### src/rtl/scramble_sequencer_if.sv
// Bus bundle for scramble_sequencer: round control, scrambled indices, guesses, display and result outputs.
interface scramble_sequencer_if;
    localparam int unsigned IDX_W   = 3;
    localparam int unsigned MODE_W  = 2;
    localparam int unsigned SCORE_W = 3;

    logic               start;
    logic [MODE_W-1:0]  mode;
    logic [IDX_W-1:0]   index1;
    logic [IDX_W-1:0]   index2;
    logic [IDX_W-1:0]   index3;
    logic [IDX_W-1:0]   index4;
    logic [IDX_W-1:0]   index5;
    logic [IDX_W-1:0]   index6;
    logic [IDX_W-1:0]   guess;
    logic               guess_valid;
    logic [IDX_W-1:0]   disp_index;
    logic               disp_valid;
    logic               busy;
    logic               guess_ready;
    logic               correct_pulse;
    logic               wrong_pulse;
    logic               timeout_pulse;
    logic [SCORE_W-1:0] score;
    logic               done;
    logic               pass;

    modport master (
        output start, mode, index1, index2, index3, index4, index5, index6, guess, guess_valid,
        input  disp_index, disp_valid, busy, guess_ready, correct_pulse, wrong_pulse,
               timeout_pulse, score, done, pass
    );

    modport slave (
        input  start, mode, index1, index2, index3, index4, index5, index6, guess, guess_valid,
        output disp_index, disp_valid, busy, guess_ready, correct_pulse, wrong_pulse,
               timeout_pulse, score, done, pass
    );
endinterface

### src/rtl/scramble_sequencer.sv
// Latches a scrambled slot permutation, plays it on the display bus, then scores player guesses.
// Optional guess timeout: define SCRAMBLE_SEQ_GUESS_TIMEOUT_EN.
module scramble_sequencer #(
    parameter int unsigned DWELL_CYCLES   = 4,
    parameter int unsigned GAP_CYCLES     = 2,
    parameter int unsigned CNT_W          = 26,
    parameter int unsigned TIMEOUT_CYCLES = 16
) (
    input logic                  clk,
    input logic                  rst,
    scramble_sequencer_if.slave  bus
);
    localparam int unsigned IDX_W   = 3;
    localparam int unsigned SLOT_W  = 3;
    localparam int unsigned SEQ_LEN = 6;

    localparam logic [CNT_W-1:0] DWELL_LAST   = CNT_W'(DWELL_CYCLES - 1);
    localparam logic [CNT_W-1:0] GAP_LAST     = CNT_W'(GAP_CYCLES - 1);
    localparam logic [CNT_W-1:0] TIMEOUT_LAST = CNT_W'(TIMEOUT_CYCLES - 1);

    typedef enum logic [2:0] {
        S_IDLE,
        S_SHOW,
        S_GAP,
        S_GUESS,
        S_DONE
    } state_e;

    state_e                          state_q, state_d;
    logic [SLOT_W-1:0]               slot_q, slot_d;
    logic [SLOT_W-1:0]               n_q, n_d;
    logic [CNT_W-1:0]                timer_q, timer_d;
    logic [SEQ_LEN-1:0][IDX_W-1:0]   seq_q, seq_d;
    logic [SLOT_W-1:0]               score_q, score_d;
    logic                            pass_q, pass_d;
    logic [IDX_W-1:0]                disp_index_q, disp_index_d;
    logic                            disp_valid_q, disp_valid_d;
    logic                            busy_q, busy_d;
    logic                            guess_ready_q, guess_ready_d;
    logic                            correct_pulse_q, correct_pulse_d;
    logic                            wrong_pulse_q, wrong_pulse_d;
    logic                            timeout_pulse_q, timeout_pulse_d;
    logic                            done_q, done_d;
    logic                            advance;

    // Round sequencing; outputs are derived from the next state so they land registered.
    always_comb begin
        state_d         = state_q;
        slot_d          = slot_q;
        n_d             = n_q;
        timer_d         = timer_q;
        seq_d           = seq_q;
        score_d         = score_q;
        pass_d          = pass_q;
        correct_pulse_d = 1'b0;
        wrong_pulse_d   = 1'b0;
        timeout_pulse_d = 1'b0;
        advance         = 1'b0;

        unique case (state_q)
            S_IDLE: begin
                if (bus.start && (bus.mode != 2'b11)) begin
                    seq_d   = {bus.index6, bus.index5, bus.index4, bus.index3, bus.index2, bus.index1};
                    n_d     = SLOT_W'(4) + SLOT_W'(bus.mode);
                    slot_d  = '0;
                    timer_d = '0;
                    score_d = '0;
                    pass_d  = 1'b0;
                    state_d = S_SHOW;
                end
            end
            S_SHOW: begin
                if (timer_q == DWELL_LAST) begin
                    timer_d = '0;
                    if (slot_q == n_q - SLOT_W'(1)) begin
                        slot_d  = '0;
                        state_d = S_GUESS;
                    end else begin
                        state_d = S_GAP;
                    end
                end else begin
                    timer_d = timer_q + CNT_W'(1);
                end
            end
            S_GAP: begin
                if (timer_q == GAP_LAST) begin
                    timer_d = '0;
                    slot_d  = slot_q + SLOT_W'(1);
                    state_d = S_SHOW;
                end else begin
                    timer_d = timer_q + CNT_W'(1);
                end
            end
            S_GUESS: begin
                if (bus.guess_valid) begin
                    timer_d = '0;
                    advance = 1'b1;
                    if (bus.guess == seq_q[slot_q]) begin
                        correct_pulse_d = 1'b1;
                        score_d         = score_q + SLOT_W'(1);
                    end else begin
                        wrong_pulse_d = 1'b1;
                    end
                end else if (timer_q == TIMEOUT_LAST) begin
`ifdef SCRAMBLE_SEQ_GUESS_TIMEOUT_EN
                    timer_d         = '0;
                    advance         = 1'b1;
                    wrong_pulse_d   = 1'b1;
                    timeout_pulse_d = 1'b1;
`else
                    // Timer saturates: the block waits for a guess indefinitely.
                    timer_d = timer_q;
`endif
                end else begin
                    timer_d = timer_q + CNT_W'(1);
                end
                if (advance) begin
                    if (slot_q == n_q - SLOT_W'(1)) begin
                        state_d = S_DONE;
                    end else begin
                        slot_d = slot_q + SLOT_W'(1);
                    end
                end
            end
            S_DONE: state_d = S_IDLE;
            default: state_d = S_IDLE;
        endcase

        disp_valid_d  = (state_d == S_SHOW);
        disp_index_d  = disp_valid_d ? seq_d[slot_d] : '0;
        busy_d        = (state_d == S_SHOW) || (state_d == S_GAP) || (state_d == S_GUESS);
        guess_ready_d = (state_d == S_GUESS);
        done_d        = (state_d == S_DONE);
        if (state_d == S_DONE) begin
            pass_d = (score_d == n_d);
        end
    end

    always_ff @(posedge clk) begin
        if (!rst) begin
            state_q         <= S_IDLE;
            slot_q          <= '0;
            n_q             <= '0;
            timer_q         <= '0;
            seq_q           <= '0;
            score_q         <= '0;
            pass_q          <= 1'b0;
            disp_index_q    <= '0;
            disp_valid_q    <= 1'b0;
            busy_q          <= 1'b0;
            guess_ready_q   <= 1'b0;
            correct_pulse_q <= 1'b0;
            wrong_pulse_q   <= 1'b0;
            timeout_pulse_q <= 1'b0;
            done_q          <= 1'b0;
        end else begin
            state_q         <= state_d;
            slot_q          <= slot_d;
            n_q             <= n_d;
            timer_q         <= timer_d;
            seq_q           <= seq_d;
            score_q         <= score_d;
            pass_q          <= pass_d;
            disp_index_q    <= disp_index_d;
            disp_valid_q    <= disp_valid_d;
            busy_q          <= busy_d;
            guess_ready_q   <= guess_ready_d;
            correct_pulse_q <= correct_pulse_d;
            wrong_pulse_q   <= wrong_pulse_d;
            timeout_pulse_q <= timeout_pulse_d;
            done_q          <= done_d;
        end
    end

    assign bus.disp_index    = disp_index_q;
    assign bus.disp_valid    = disp_valid_q;
    assign bus.busy          = busy_q;
    assign bus.guess_ready   = guess_ready_q;
    assign bus.correct_pulse = correct_pulse_q;
    assign bus.wrong_pulse   = wrong_pulse_q;
    assign bus.timeout_pulse = timeout_pulse_q;
    assign bus.score         = score_q;
    assign bus.done          = done_q;
    assign bus.pass          = pass_q;
endmodule
### src/flat_wrapper.sv
// flat-port wrapper written by rule: the top's interface ports become plain ports
module scramble_sequencer_flat 
#(
    parameter int unsigned DWELL_CYCLES   = 4,
    parameter int unsigned GAP_CYCLES     = 2,
    parameter int unsigned CNT_W          = 26,
    parameter int unsigned TIMEOUT_CYCLES = 16
)
  (clk, rst, bus_start, bus_mode, bus_index1, bus_index2, bus_index3, bus_index4, bus_index5, bus_index6, bus_guess, bus_guess_valid, bus_disp_index, bus_disp_valid, bus_busy, bus_guess_ready, bus_correct_pulse, bus_wrong_pulse, bus_timeout_pulse, bus_score, bus_done, bus_pass);
  scramble_sequencer_if bus_i ();
  input logic clk;
  input logic rst;
  input wire logic [$bits(bus_i.start)-1:0] bus_start;
  input wire logic [$bits(bus_i.mode)-1:0] bus_mode;
  input wire logic [$bits(bus_i.index1)-1:0] bus_index1;
  input wire logic [$bits(bus_i.index2)-1:0] bus_index2;
  input wire logic [$bits(bus_i.index3)-1:0] bus_index3;
  input wire logic [$bits(bus_i.index4)-1:0] bus_index4;
  input wire logic [$bits(bus_i.index5)-1:0] bus_index5;
  input wire logic [$bits(bus_i.index6)-1:0] bus_index6;
  input wire logic [$bits(bus_i.guess)-1:0] bus_guess;
  input wire logic [$bits(bus_i.guess_valid)-1:0] bus_guess_valid;
  output wire logic [$bits(bus_i.disp_index)-1:0] bus_disp_index;
  output wire logic [$bits(bus_i.disp_valid)-1:0] bus_disp_valid;
  output wire logic [$bits(bus_i.busy)-1:0] bus_busy;
  output wire logic [$bits(bus_i.guess_ready)-1:0] bus_guess_ready;
  output wire logic [$bits(bus_i.correct_pulse)-1:0] bus_correct_pulse;
  output wire logic [$bits(bus_i.wrong_pulse)-1:0] bus_wrong_pulse;
  output wire logic [$bits(bus_i.timeout_pulse)-1:0] bus_timeout_pulse;
  output wire logic [$bits(bus_i.score)-1:0] bus_score;
  output wire logic [$bits(bus_i.done)-1:0] bus_done;
  output wire logic [$bits(bus_i.pass)-1:0] bus_pass;
  assign bus_i.start = bus_start;
  assign bus_i.mode = bus_mode;
  assign bus_i.index1 = bus_index1;
  assign bus_i.index2 = bus_index2;
  assign bus_i.index3 = bus_index3;
  assign bus_i.index4 = bus_index4;
  assign bus_i.index5 = bus_index5;
  assign bus_i.index6 = bus_index6;
  assign bus_i.guess = bus_guess;
  assign bus_i.guess_valid = bus_guess_valid;
  assign bus_disp_index = bus_i.disp_index;
  assign bus_disp_valid = bus_i.disp_valid;
  assign bus_busy = bus_i.busy;
  assign bus_guess_ready = bus_i.guess_ready;
  assign bus_correct_pulse = bus_i.correct_pulse;
  assign bus_wrong_pulse = bus_i.wrong_pulse;
  assign bus_timeout_pulse = bus_i.timeout_pulse;
  assign bus_score = bus_i.score;
  assign bus_done = bus_i.done;
  assign bus_pass = bus_i.pass;
  scramble_sequencer #(.DWELL_CYCLES(DWELL_CYCLES), .GAP_CYCLES(GAP_CYCLES), .CNT_W(CNT_W), .TIMEOUT_CYCLES(TIMEOUT_CYCLES)) u_core (.clk(clk), .rst(rst), .bus(bus_i));
endmodule
### config.mk
export PLATFORM = ihp-sg13g2
export DESIGN_NAME = scramble_sequencer_flat
export DESIGN_NICKNAME = d
export VERILOG_FILES = /design/src/rtl/scramble_sequencer_if.sv /design/src/rtl/scramble_sequencer.sv /design/src/flat_wrapper.sv
export SDC_FILE = /design/constraint.sdc
export NUM_CORES = 1
export LEC_CHECK = 0
export BUFFER_PORTS_ARGS = -buffer_cell sg13g2_buf_1
export CAP_MARGIN = 20
export CORE_ASPECT_RATIO = 1.75
export CORE_MARGIN = 20
export CORE_UTILIZATION = 55
export CTS_CLUSTER_SIZE = 5
export DETAILED_ROUTE_END_ITERATION = 8
export PLACE_DENSITY = 0.75
export RECOVER_POWER = 100
export SYNTH_ARGS = -nofsm -noshare
export SYNTH_HDL_FRONTEND = slang
export SYNTH_SLANG_ARGS = --single-unit
### constraint.sdc
create_clock -name clk -period 2.6 [get_ports clk]
set_input_delay 0.39 -clock clk [delete_from_list [all_inputs] [get_ports clk]]
set_output_delay 0.39 -clock clk [all_outputs]
set_load 0.005 [all_outputs]
### After elaboration in Yosys (flattened, before gate mapping)

Cells that the tools add are included.

| word-level totals | value |
|---|---|
| bits of input ports | 27 |
| word-level logic and storage cells | 92 |
| register bits | 66 |
| output and inout bits | 14 |

| operators by class | value |
|---|---|
| $lt $le $gt $ge | 2 |
| add/sub/neg operators | 5 |
| reductions and logical operators | 11 |
| equality and inequality tests | 16 |
| mux-type cells | 39 |

Operators with widths:

| operator | number |
|---|---|
| 26-bit 2-to-1 mux | 5 |
| 26-bit case mux with 4 select lines | 1 |
| 3-bit 2-to-1 mux | 18 |
| 18-bit 2-to-1 mux | 2 |
| 26-bit by 1-bit adder with 26-bit output (second input constant) | 1 |
| 26-bit by 1-bit equality test with 1-bit output (second input constant) | 1 |
| 26-bit by 2-bit equality test with 1-bit output (second input constant) | 1 |
| 26-bit by 4-bit equality test with 1-bit output (second input constant) | 1 |
| 3-bit case mux with 4 select lines | 2 |
| 3-bit binary-select mux with 3-bit select | 2 |
| 3-bit by 2-bit equality test with 1-bit output (second input constant) | 4 |
| 3-bit equality test | 3 |
| 3-bit by 4-bit less-than comparator with 1-bit output (second input constant) | 2 |
| 1-bit 2-to-1 mux | 8 |
| 3-bit by 1-bit adder with 3-bit output (second input constant) | 2 |
| 3-bit by 1-bit equality test with 1-bit output (second input constant) | 2 |
| 3-bit case mux with 2 select lines | 1 |
| 3-bit AND reduction | 2 |
| 2-bit AND reduction | 2 |
| 2-bit nonzero test | 2 |
| 4-bit nonzero test | 1 |
| 3-bit by 2-bit adder with 3-bit output (first input constant) | 1 |
| 3-bit equality test (second input constant) | 1 |
| 3-bit zero test | 1 |
| other kinds (6) | 7 |

### Longest topological paths before layout

Gate-level depths: netlist of the first run.

| logic depth | value |
|---|---|
| depth after elaboration | 8 |
| mapped depth | 12 |
| mapped depth without buffers | 8 |

### Worst setup path before layout of the first run

OpenSTA, ideal clock, no wires.

| timing path | value |
|---|---|
| path kind | register -> register |
| from | register u_core.timer_q[0] |
| to | register u_core.timer_q[25] |
| setup time | 120 ps |
| clock period less this slack | 1707 ps |
| arrival | 1587 ps |
| path buffers | 2 |
| required time | 2480 ps |
| slack | 893 ps |
| stages on the path, launching flop included | 11 |
| path through | dfrbpq_1 -> buf_16 -> nand4_1 -> buf_4 -> nor4_2 -> nand4_1 -> nor4_2 -> and4_2 -> nand3_1 -> xor2_1 -> nor2_2 |

| between the ends | value |
|---|---|
| cells in the longest elaborated chain, start to end | 4 |
| elaborated cells on any way between the ends | 11 |
| those cells by class | add/sub: 1; eq/ne: 4; mux: 5; reduce/logical: 1 |

RTL lines:

| element | line | source |
|---|---|---|
| start: declaration | scramble_sequencer.sv:32 | `logic [CNT_W-1:0] timer_q, timer_d;` |
| start signal: assignment | scramble_sequencer.sv:160 | `timer_q <= timer_d;` |
| 26-bit by 1-bit adder with 26-bit output | scramble_sequencer.sv:82, scramble_sequencer.sv:91, scramble_sequencer.sv:115 |  |
| 26-bit 2-to-1 mux | scramble_sequencer.sv:104 | `end else if (timer_q == TIMEOUT_LAST) begin` |
| 26-bit 2-to-1 mux | scramble_sequencer.sv:95 | `if (bus.guess_valid) begin` |
| 26-bit case mux with 4 select lines | scramble_sequencer.sv:60 | `unique case (state_q)` |

Parallel ways exist; a longest one is shown, timed or not. The select of a mux whose other input is x is not followed.
A chain may end at the register's enable or synchronous reset.

### Final worst setup path of the first run

Same ends and word-level chain as after synthesis.

==> reports/metrics.yaml, run 1 <==
pwr:
  p_leak_uw: 0.311
  p_int_uw: 2420
  powerDensity_nw_per_um2: 333
  p_clk_frac: 0.447
  peakVddDrop_v: 0.00480
  p_sw_uw: 522
  p_comb_frac: 0.072
  p_total_uw: 2940
  p_seq_frac: 0.481
  switching_share: 0.178
sta:
  worstMarginPinSlew_ns: 0.679
  drv_fanout: 1
  tns_ns: 0
  fin_worst_skew_ns: 0.0109
  rsz0062_at_grt: "no"
  hold_viol_final: 0
  finalCriticalPeriod_ns: 2.20
  fmax_mhz: 455
  slew_headroom: 0.729
  fin_crit_sh: 0.845
  setup_violations: 0
  drv_slew: 0
floorplanning:
  initial_core_util: 0.563
  dieArea_um2: 24800
  io_pins: 41
  coreArea_um2: 13200
  die_width_um: 128
  die_y_um: 194
  taps: 0
  placementRows: 40
global_route:
  grt_start_max_net_pins: 17
  grt_pass1_wl_um: 22600
  grtUsageTotal: 0.0846
  antenna_found_initial: 0
  grt_pass1_vias: 3402
  grt-ovfl-total: 0
critical_path:
  cp_top_family: "simple AND/OR/NAND/NOR gates"
  startpoint_type: "flip-flop"
  crit_path_frequent_cell: "nand4_1"
  crit_fanout: 8
  crit_path_end_kind: "flip-flop"
  worstSetupPathType: "reg2reg"
  cp.required_ns: 2.77
  crit_arrival_ns: 2.37
  slowest_stage: "nor4_1"
  worst_path_largest_cell_delay_ns: 0.45
  crit_buf_inv: 0
  path_cells: "nand4_1 -> nor4_2 -> nand4_1 -> nor4_1 -> and4_2 -> nand3_1 -> xor2_1 -> nor2_2"
drt:
  vias: 3655
  routed_wl_um: 14400
  ant_nets: 0
  vias_per_cell: 5.99
  first_iter_violations: 243
  post_drt_wl_per_cell_um: 23.7
  drc: 0
  drtPass1Iterations: 4
placed_design:
  dp_hpwl_um: 11500
  portBuffers: 39
  gp_congestion: 0.466
clock_tree:
  clk_latency_ns: 0.30
  clockBufferDepth: 2
  root_buffer: "buf_8"
  htree_levels: 4
  numCtsBuffers: 17
  cts_num_sinks: 65
  path_clk_slew_ns: 0.03
  cts_resized: 0
  ctsHoldBuffers: 0
  cts_setup_buffers: 0
  cts_tree: "done"
synthesis:
  ys_seq_area_frac: 0.428
  synth_top_area_frac: 0.428
  synth_compound_area_frac: 0.107
  synthTopCellsByArea: "dfrbpq_1 (43%), nor2_1 (5.2%), a21oi_1 (5.0%)"
  synth_comb_area_leader: "simple AND/OR/NAND/NOR gates"
  synth_seq_cells: 65
  syn-cell-area_um2: 7440
  synth_mux_area_frac: 0.0617
  synth_top_flop_cell: "dfrbpq_1"
  syn_avg_cell_area_um2: 15.3
  syn_inst: 488
  ys_types: 39
  synth_warnings: 1
  yosys.area.top_type: "dfrbpq_1"
  synth_xor_area_frac: 0.0410
  synthSimpleGateAreaFrac: 0.294
run_status:
  violations: "max-fanout violations"
  status: "finished with violations"
final_layout:
  drive_gt1_frac: 0.0426
  syn_to_final_growth_pct: 18.7
  final_nets: 624
  mostFrequentLayoutCell: "buf_1"
  multi_input_comb_area_um2: 3730
  layout_common_cells: "buf_1 (66), dfrbpq_1 (65), tiehi (65)"
  antennaDiodeCount: 0
  nFillCells: 716
  regArea_um2: 3180
run:
  drv_cap: 0
min_path:
  hp-class: "in2reg"
## cells by family (layout without fill, tap and decap cells)
group                     after synthesis  count (layout)
AOI/OAI and AO/OA                      83              83
xor gates and xnor gates               21              21
buffers and inverters                  63             121
DFF                                    65              65
muxes                                  22              22
other                                   2              66
and+or+nand+nor                       232             232
## registers in the layout (all words and copies together), names as in the netlist
name / flops
u_core.n_q: 3
u_core.bus.busy: 1
u_core.state_q: 3
u_core.bus.score: 3
u_core.bus.wrong_pulse: 1
u_core.slot_q: 3
u_core.bus.disp_index: 3
u_core.bus.guess_ready: 1
u_core.bus.disp_valid: 1
u_core.seq_q: 18
u_core.bus.pass: 1
u_core.bus.correct_pulse: 1
u_core.timer_q: 26
## cells in the mapped netlist, types with 2 or more instances
master,instances
nand3b_1,6
nand2_2,2
and3_1,15
buf_2,3
nor4_2,3
or2_1,8
nand2_1,38
mux4_1,3
dfrbpq_1,65
a22oi_1,6
xor2_1,12
mux2_1,19
nand4_1,13
and2_1,28
nor2_1,53
nor4_1,16
a221oi_1,2
xnor2_1,9
buf_1,33
nor2b_1,4
buf_8,2
or4_1,5
a21oi_1,41
a21o_1,5
nand2b_1,9
o21ai_1,29
and4_1,4
nor3_1,12
nand3_1,11
inv_1,22
and4_2,2
## final cells by class
class	instances	area share
tie cells	66	0.0542
clock buffers	17	0.0848
clock inverters	15	0.00924
repair buffers	66	0.0542
inverters	23	0.0144
multi-input cells	358	0.423
flip-flops and latches	65	0.361
## layer usage
layer   up-vias  track usage  wire length [µm]  part of all wire
Metal3      172       0.0924              4420              0.31
Metal5        -            0                 0                 0
Metal2     1580        0.263              8860              0.61
Metal4        0      0.00497              1160             0.080
Metal1     1903            -                 -                 -
## per-stage QoR
step | area [µm²] | cells | setup WS, ns | hold slack [ns] | util
floorplan | 7910 | 552 | 0.893 | 0.277 | -
global placement | 8010 | 578 | 0.574 | 0.295 | 0.607
detailed placement | 8010 | 578 | 0.486 | 0.302 | 0.607
CTS | 8840 | 610 | 0.465 | 0.246 | 0.670
global route | 8830 | 610 | 0.166 | 0.259 | 0.669
finish | 8830 | 610 | 0.403 | 0.264 | 0.669
## power groups by stage
stage	sequential [µW]	combinational (µW)	clock [µW]
finish	1410	212	1310
global route	1410	237	1390
CTS	1410	210	1330
detailed placement	1420	208	0
global placement	1420	205	0
floorplan	1420	167	0
## worst reg2reg max path, stage delays in order (launching register included)
cell,delay (ns)
dfrbpq_1,0.24
nand4_1,0.29
nor4_2,0.25
nand4_1,0.26
nor4_1,0.45
and4_2,0.30
nand3_1,0.11
xor2_1,0.13
nor2_2,0.05
## path summary, 6_finish.rpt
check / startpoint / endpoint / slack (ns) / depth (start not counted)
worst max-delay path: u_core.timer_q[0] / u_core.timer_q[25] / 0.40 / 8
worst min register to register: u_core.bus.pass / u_core.bus.pass / 0.31 / 2
worst min-delay path: bus_index6[0] / u_core.seq_q[15] / 0.26 / 3
worst max register to register: u_core.timer_q[0] / u_core.timer_q[25] / 0.40 / 8
No activity file was read; power rests on OpenSTA's default activity.
==> run 2: changes to the inputs <==
--- a/config.mk
+++ b/config.mk
@@ -9,10 +9,10 @@
 export CAP_MARGIN = 20
 export CORE_ASPECT_RATIO = 1.75
 export CORE_MARGIN = 20
-export CORE_UTILIZATION = 55
+export CORE_UTILIZATION = 54
 export CTS_CLUSTER_SIZE = 5
 export DETAILED_ROUTE_END_ITERATION = 8
-export PLACE_DENSITY = 0.75
+export PLACE_DENSITY = 0.77
 export RECOVER_POWER = 100
 export SYNTH_ARGS = -nofsm -noshare
 export SYNTH_HDL_FRONTEND = slang
==> constraint.sdc (replaced) <==
create_clock -name clk -period 1.85 [get_ports clk]
set_input_delay 0.2775 -clock clk [delete_from_list [all_inputs] [get_ports clk]]
set_output_delay 0.2775 -clock clk [all_outputs]
set_load 0.005 [all_outputs]
==> run 2 against run 1 <==
Against the previous run:
- the flow still finishes with violations (max-fanout violations)
- global-route usage increased by 0.071 points
- core utilization increased by 1.8 points
- clock-buffer cell count unchanged
- via count rose by 4.5%
- critical path type unchanged
- largest power group unchanged
==> reports/metrics.yaml, run 2 (synthesized netlist as in run 1, its figures left out) <==
placed_design:
  gp_congestion: 0.472  # was 0.466
  portBuffers: 39  # unchanged
  dp_hpwl_um: 12100  # was 11500 µm
  place_area_um2: 8210  # was 8010 µm²
final_layout:
  antennaDiodeCount: 0  # unchanged
  multi_input_comb_area_um2: 3790  # was 3730 µm²
  syn_to_final_growth_pct: 23.3  # was 18.7%
  regArea_um2: 3190  # was 3180 µm²
  final_nets: 657  # was 624
  reg_top3: "u_core.timer_q (26), u_core.seq_q (18)"  # unchanged
  fin_area_um2: 9180  # was 8830 µm²
  largest_register_ffs: 26  # unchanged
  top_register: "u_core.timer_q"  # unchanged
  layout_common_cells: "buf_1 (88), tiehi (65), dfrbpq_1 (64)"  # was buf_1 (66), dfrbpq_1 (65), tiehi (65)
  nFillCells: 662  # was 716
  drive_gt1_frac: 0.0684  # was 0.0426
  mostFrequentLayoutCell: "buf_1"  # unchanged
clock_tree:
  root_buffer: "buf_8"  # unchanged
  clk_latency_ns: 0.30  # about the same
  path_clk_slew_ns: 0.03  # about the same
  cts_num_sinks: 65  # unchanged
  clockBufferDepth: 2  # unchanged
  numCtsBuffers: 17  # unchanged
  htree_levels: 4  # unchanged
  cts_tree: "done"  # unchanged
sta:
  fin_crit_sh: 0.966  # was 0.845
  fmax_mhz: 559  # was 455 MHz
  holdWs_ns: 0.147  # was 0.264 ns
  worstMarginPinSlew_ns: 0.365  # was 0.679 ns
  finalCriticalPeriod_ns: 1.79  # was 2.20 ns
  drv_fanout: 1  # unchanged
  slew_headroom: 0.855  # was 0.729
  hold_viol_final: 0  # unchanged
  fin_worst_skew_ns: 0.00658  # was 0.0109 ns
  drv_slew: 0  # unchanged
  setup_violations: 0  # unchanged
pwr:
  switching_share: 0.179  # was 0.178
  p_comb_frac: 0.077  # was 0.072
  p_seq_frac: 0.479  # was 0.481
  p_sw_uw: 741  # was 522 µW
  p_leak_uw: 0.311  # about the same
  p_total_uw: 4150  # was 2940 µW
  peakVddDrop_v: 0.00456  # was 0.00480 V
  powerDensity_nw_per_um2: 452  # was 333 nW/µm²
  p_int_uw: 3400  # was 2420 µW
  p_clk_frac: 0.444  # was 0.447
min_path:
  whs_path_depth: 3  # unchanged
  hp-class: "in2reg"  # unchanged
drt:
  vias: 3819  # was 3655
  post_drt_wl_per_cell_um: 23.8  # was 23.7 µm
  ant_nets: 0  # unchanged
  drtPass1Iterations: 4  # unchanged
  routed_wl_um: 15300  # was 14400 µm
  vias_per_cell: 5.94  # was 5.99
  drc: 0  # unchanged
  first_iter_violations: 285  # was 243
critical_path:
  regToRegSetupSlack_ns: 0.06  # was 0.40 ns
  reg2regPathDepth: 10  # was 8
  cp.required_ns: 2.03  # was 2.77 ns
  crit_fanout: 7  # was 8
  crit_path_end_kind: "flip-flop"  # unchanged
  startpoint_type: "flip-flop"  # unchanged
  crit_arrival_ns: 1.96  # was 2.37 ns
  worstSetupPathType: "reg2reg"  # unchanged
global_route:
  grt_start_max_net_pins: 17  # unchanged
  grt-ovfl-total: 0  # unchanged
  grtUsageTotal: 0.0853  # was 0.0846
  grt_pass1_vias: 3619  # was 3402
  antenna_found_initial: 0  # unchanged
  grt_pass1_wl_um: 23500  # was 22600 µm
floorplanning:
  placementRows: 40  # unchanged
  dieArea_um2: 25100  # was 24800 µm²
  initial_core_util: 0.557  # was 0.563
  coreArea_um2: 13400  # was 13200 µm²
  io_pins: 41  # unchanged
  die_y_um: 195  # was 194 µm
  taps: 0  # unchanged
  die_width_um: 129  # was 128 µm
run_status:
  status: "finished with violations"  # unchanged
  violations: "max-fanout violations"  # unchanged
run:
  drv_cap: 0  # unchanged
==> run 2: metrics by stage <==
| step | util | cells | setup slack, ns | TNS (ns) |
|---|---|---|---|---|
| finish | 0.687 | 643 | 0.0626 | 0 |
| global route | 0.687 | 643 | -0.0196 | -0.0320 |
| CTS | 0.679 | 635 | 0.0354 | 0 |
| detailed placement | 0.615 | 602 | -0.0822 | -0.0918 |
| global placement | 0.615 | 602 | 0.0480 | 0 |
| floorplan | - | 552 | 0.143 | 0 |
==> run 2: final cells by class <==
class	count	area share
multi-input cells	358	0.413
flip-flops and latches	65	0.347
repair buffers	99	0.0827
clock buffers	17	0.0817
tie cells	66	0.0522
inverters	23	0.0138
clock inverters	15	0.00890
==> run 2: power by group through the flow <==
stage               logic [µW]  registers, µW  clock network, µW
floorplan                  235           1990                  0
global placement           306           2000                  0
detailed placement         312           2000                  0
CTS                        317           1980               1880
global route               354           1990               1940
finish                     319           1980               1840
==> run 2: path summary, 6_finish.rpt <==
kind	startpoint	end
setup / recovery	u_core.slot_q[0]	u_core.bus.pass
hold / removal	bus_index6[0]	u_core.seq_q[15]
setup reg to reg	u_core.slot_q[0]	u_core.bus.pass
hold reg to reg	u_core.bus.pass	u_core.bus.pass
==> run 2: metal layers <==
metal	track usage	up-vias	wire (µm)
Metal4	0.0208	5	1860
Metal2	0.252	1661	8990
Metal3	0.0868	180	4410
Metal1	-	1973	-
Metal5	0	-	57
==> run 2: worst max-delay path, stage by stage, from the launching register on <==
cell and delay [ns]:
dfrbpq_1 0.23, buf_2 0.16, mux2_1 0.20, and4_1 0.11, nor4_2 0.20, nand4_1 0.17
buf_2 0.13, or2_1 0.14, mux2_1 0.14, a22oi_1 0.11, o21ai_1 0.08
==> run 2: what timing repair did <==
item	4_1_cts	5_1_grt
pin swaps	1	8
hold buffers	0	0
setup endpoints to repair	3	12
setup buffers	1	8
gates resized for setup	2	10
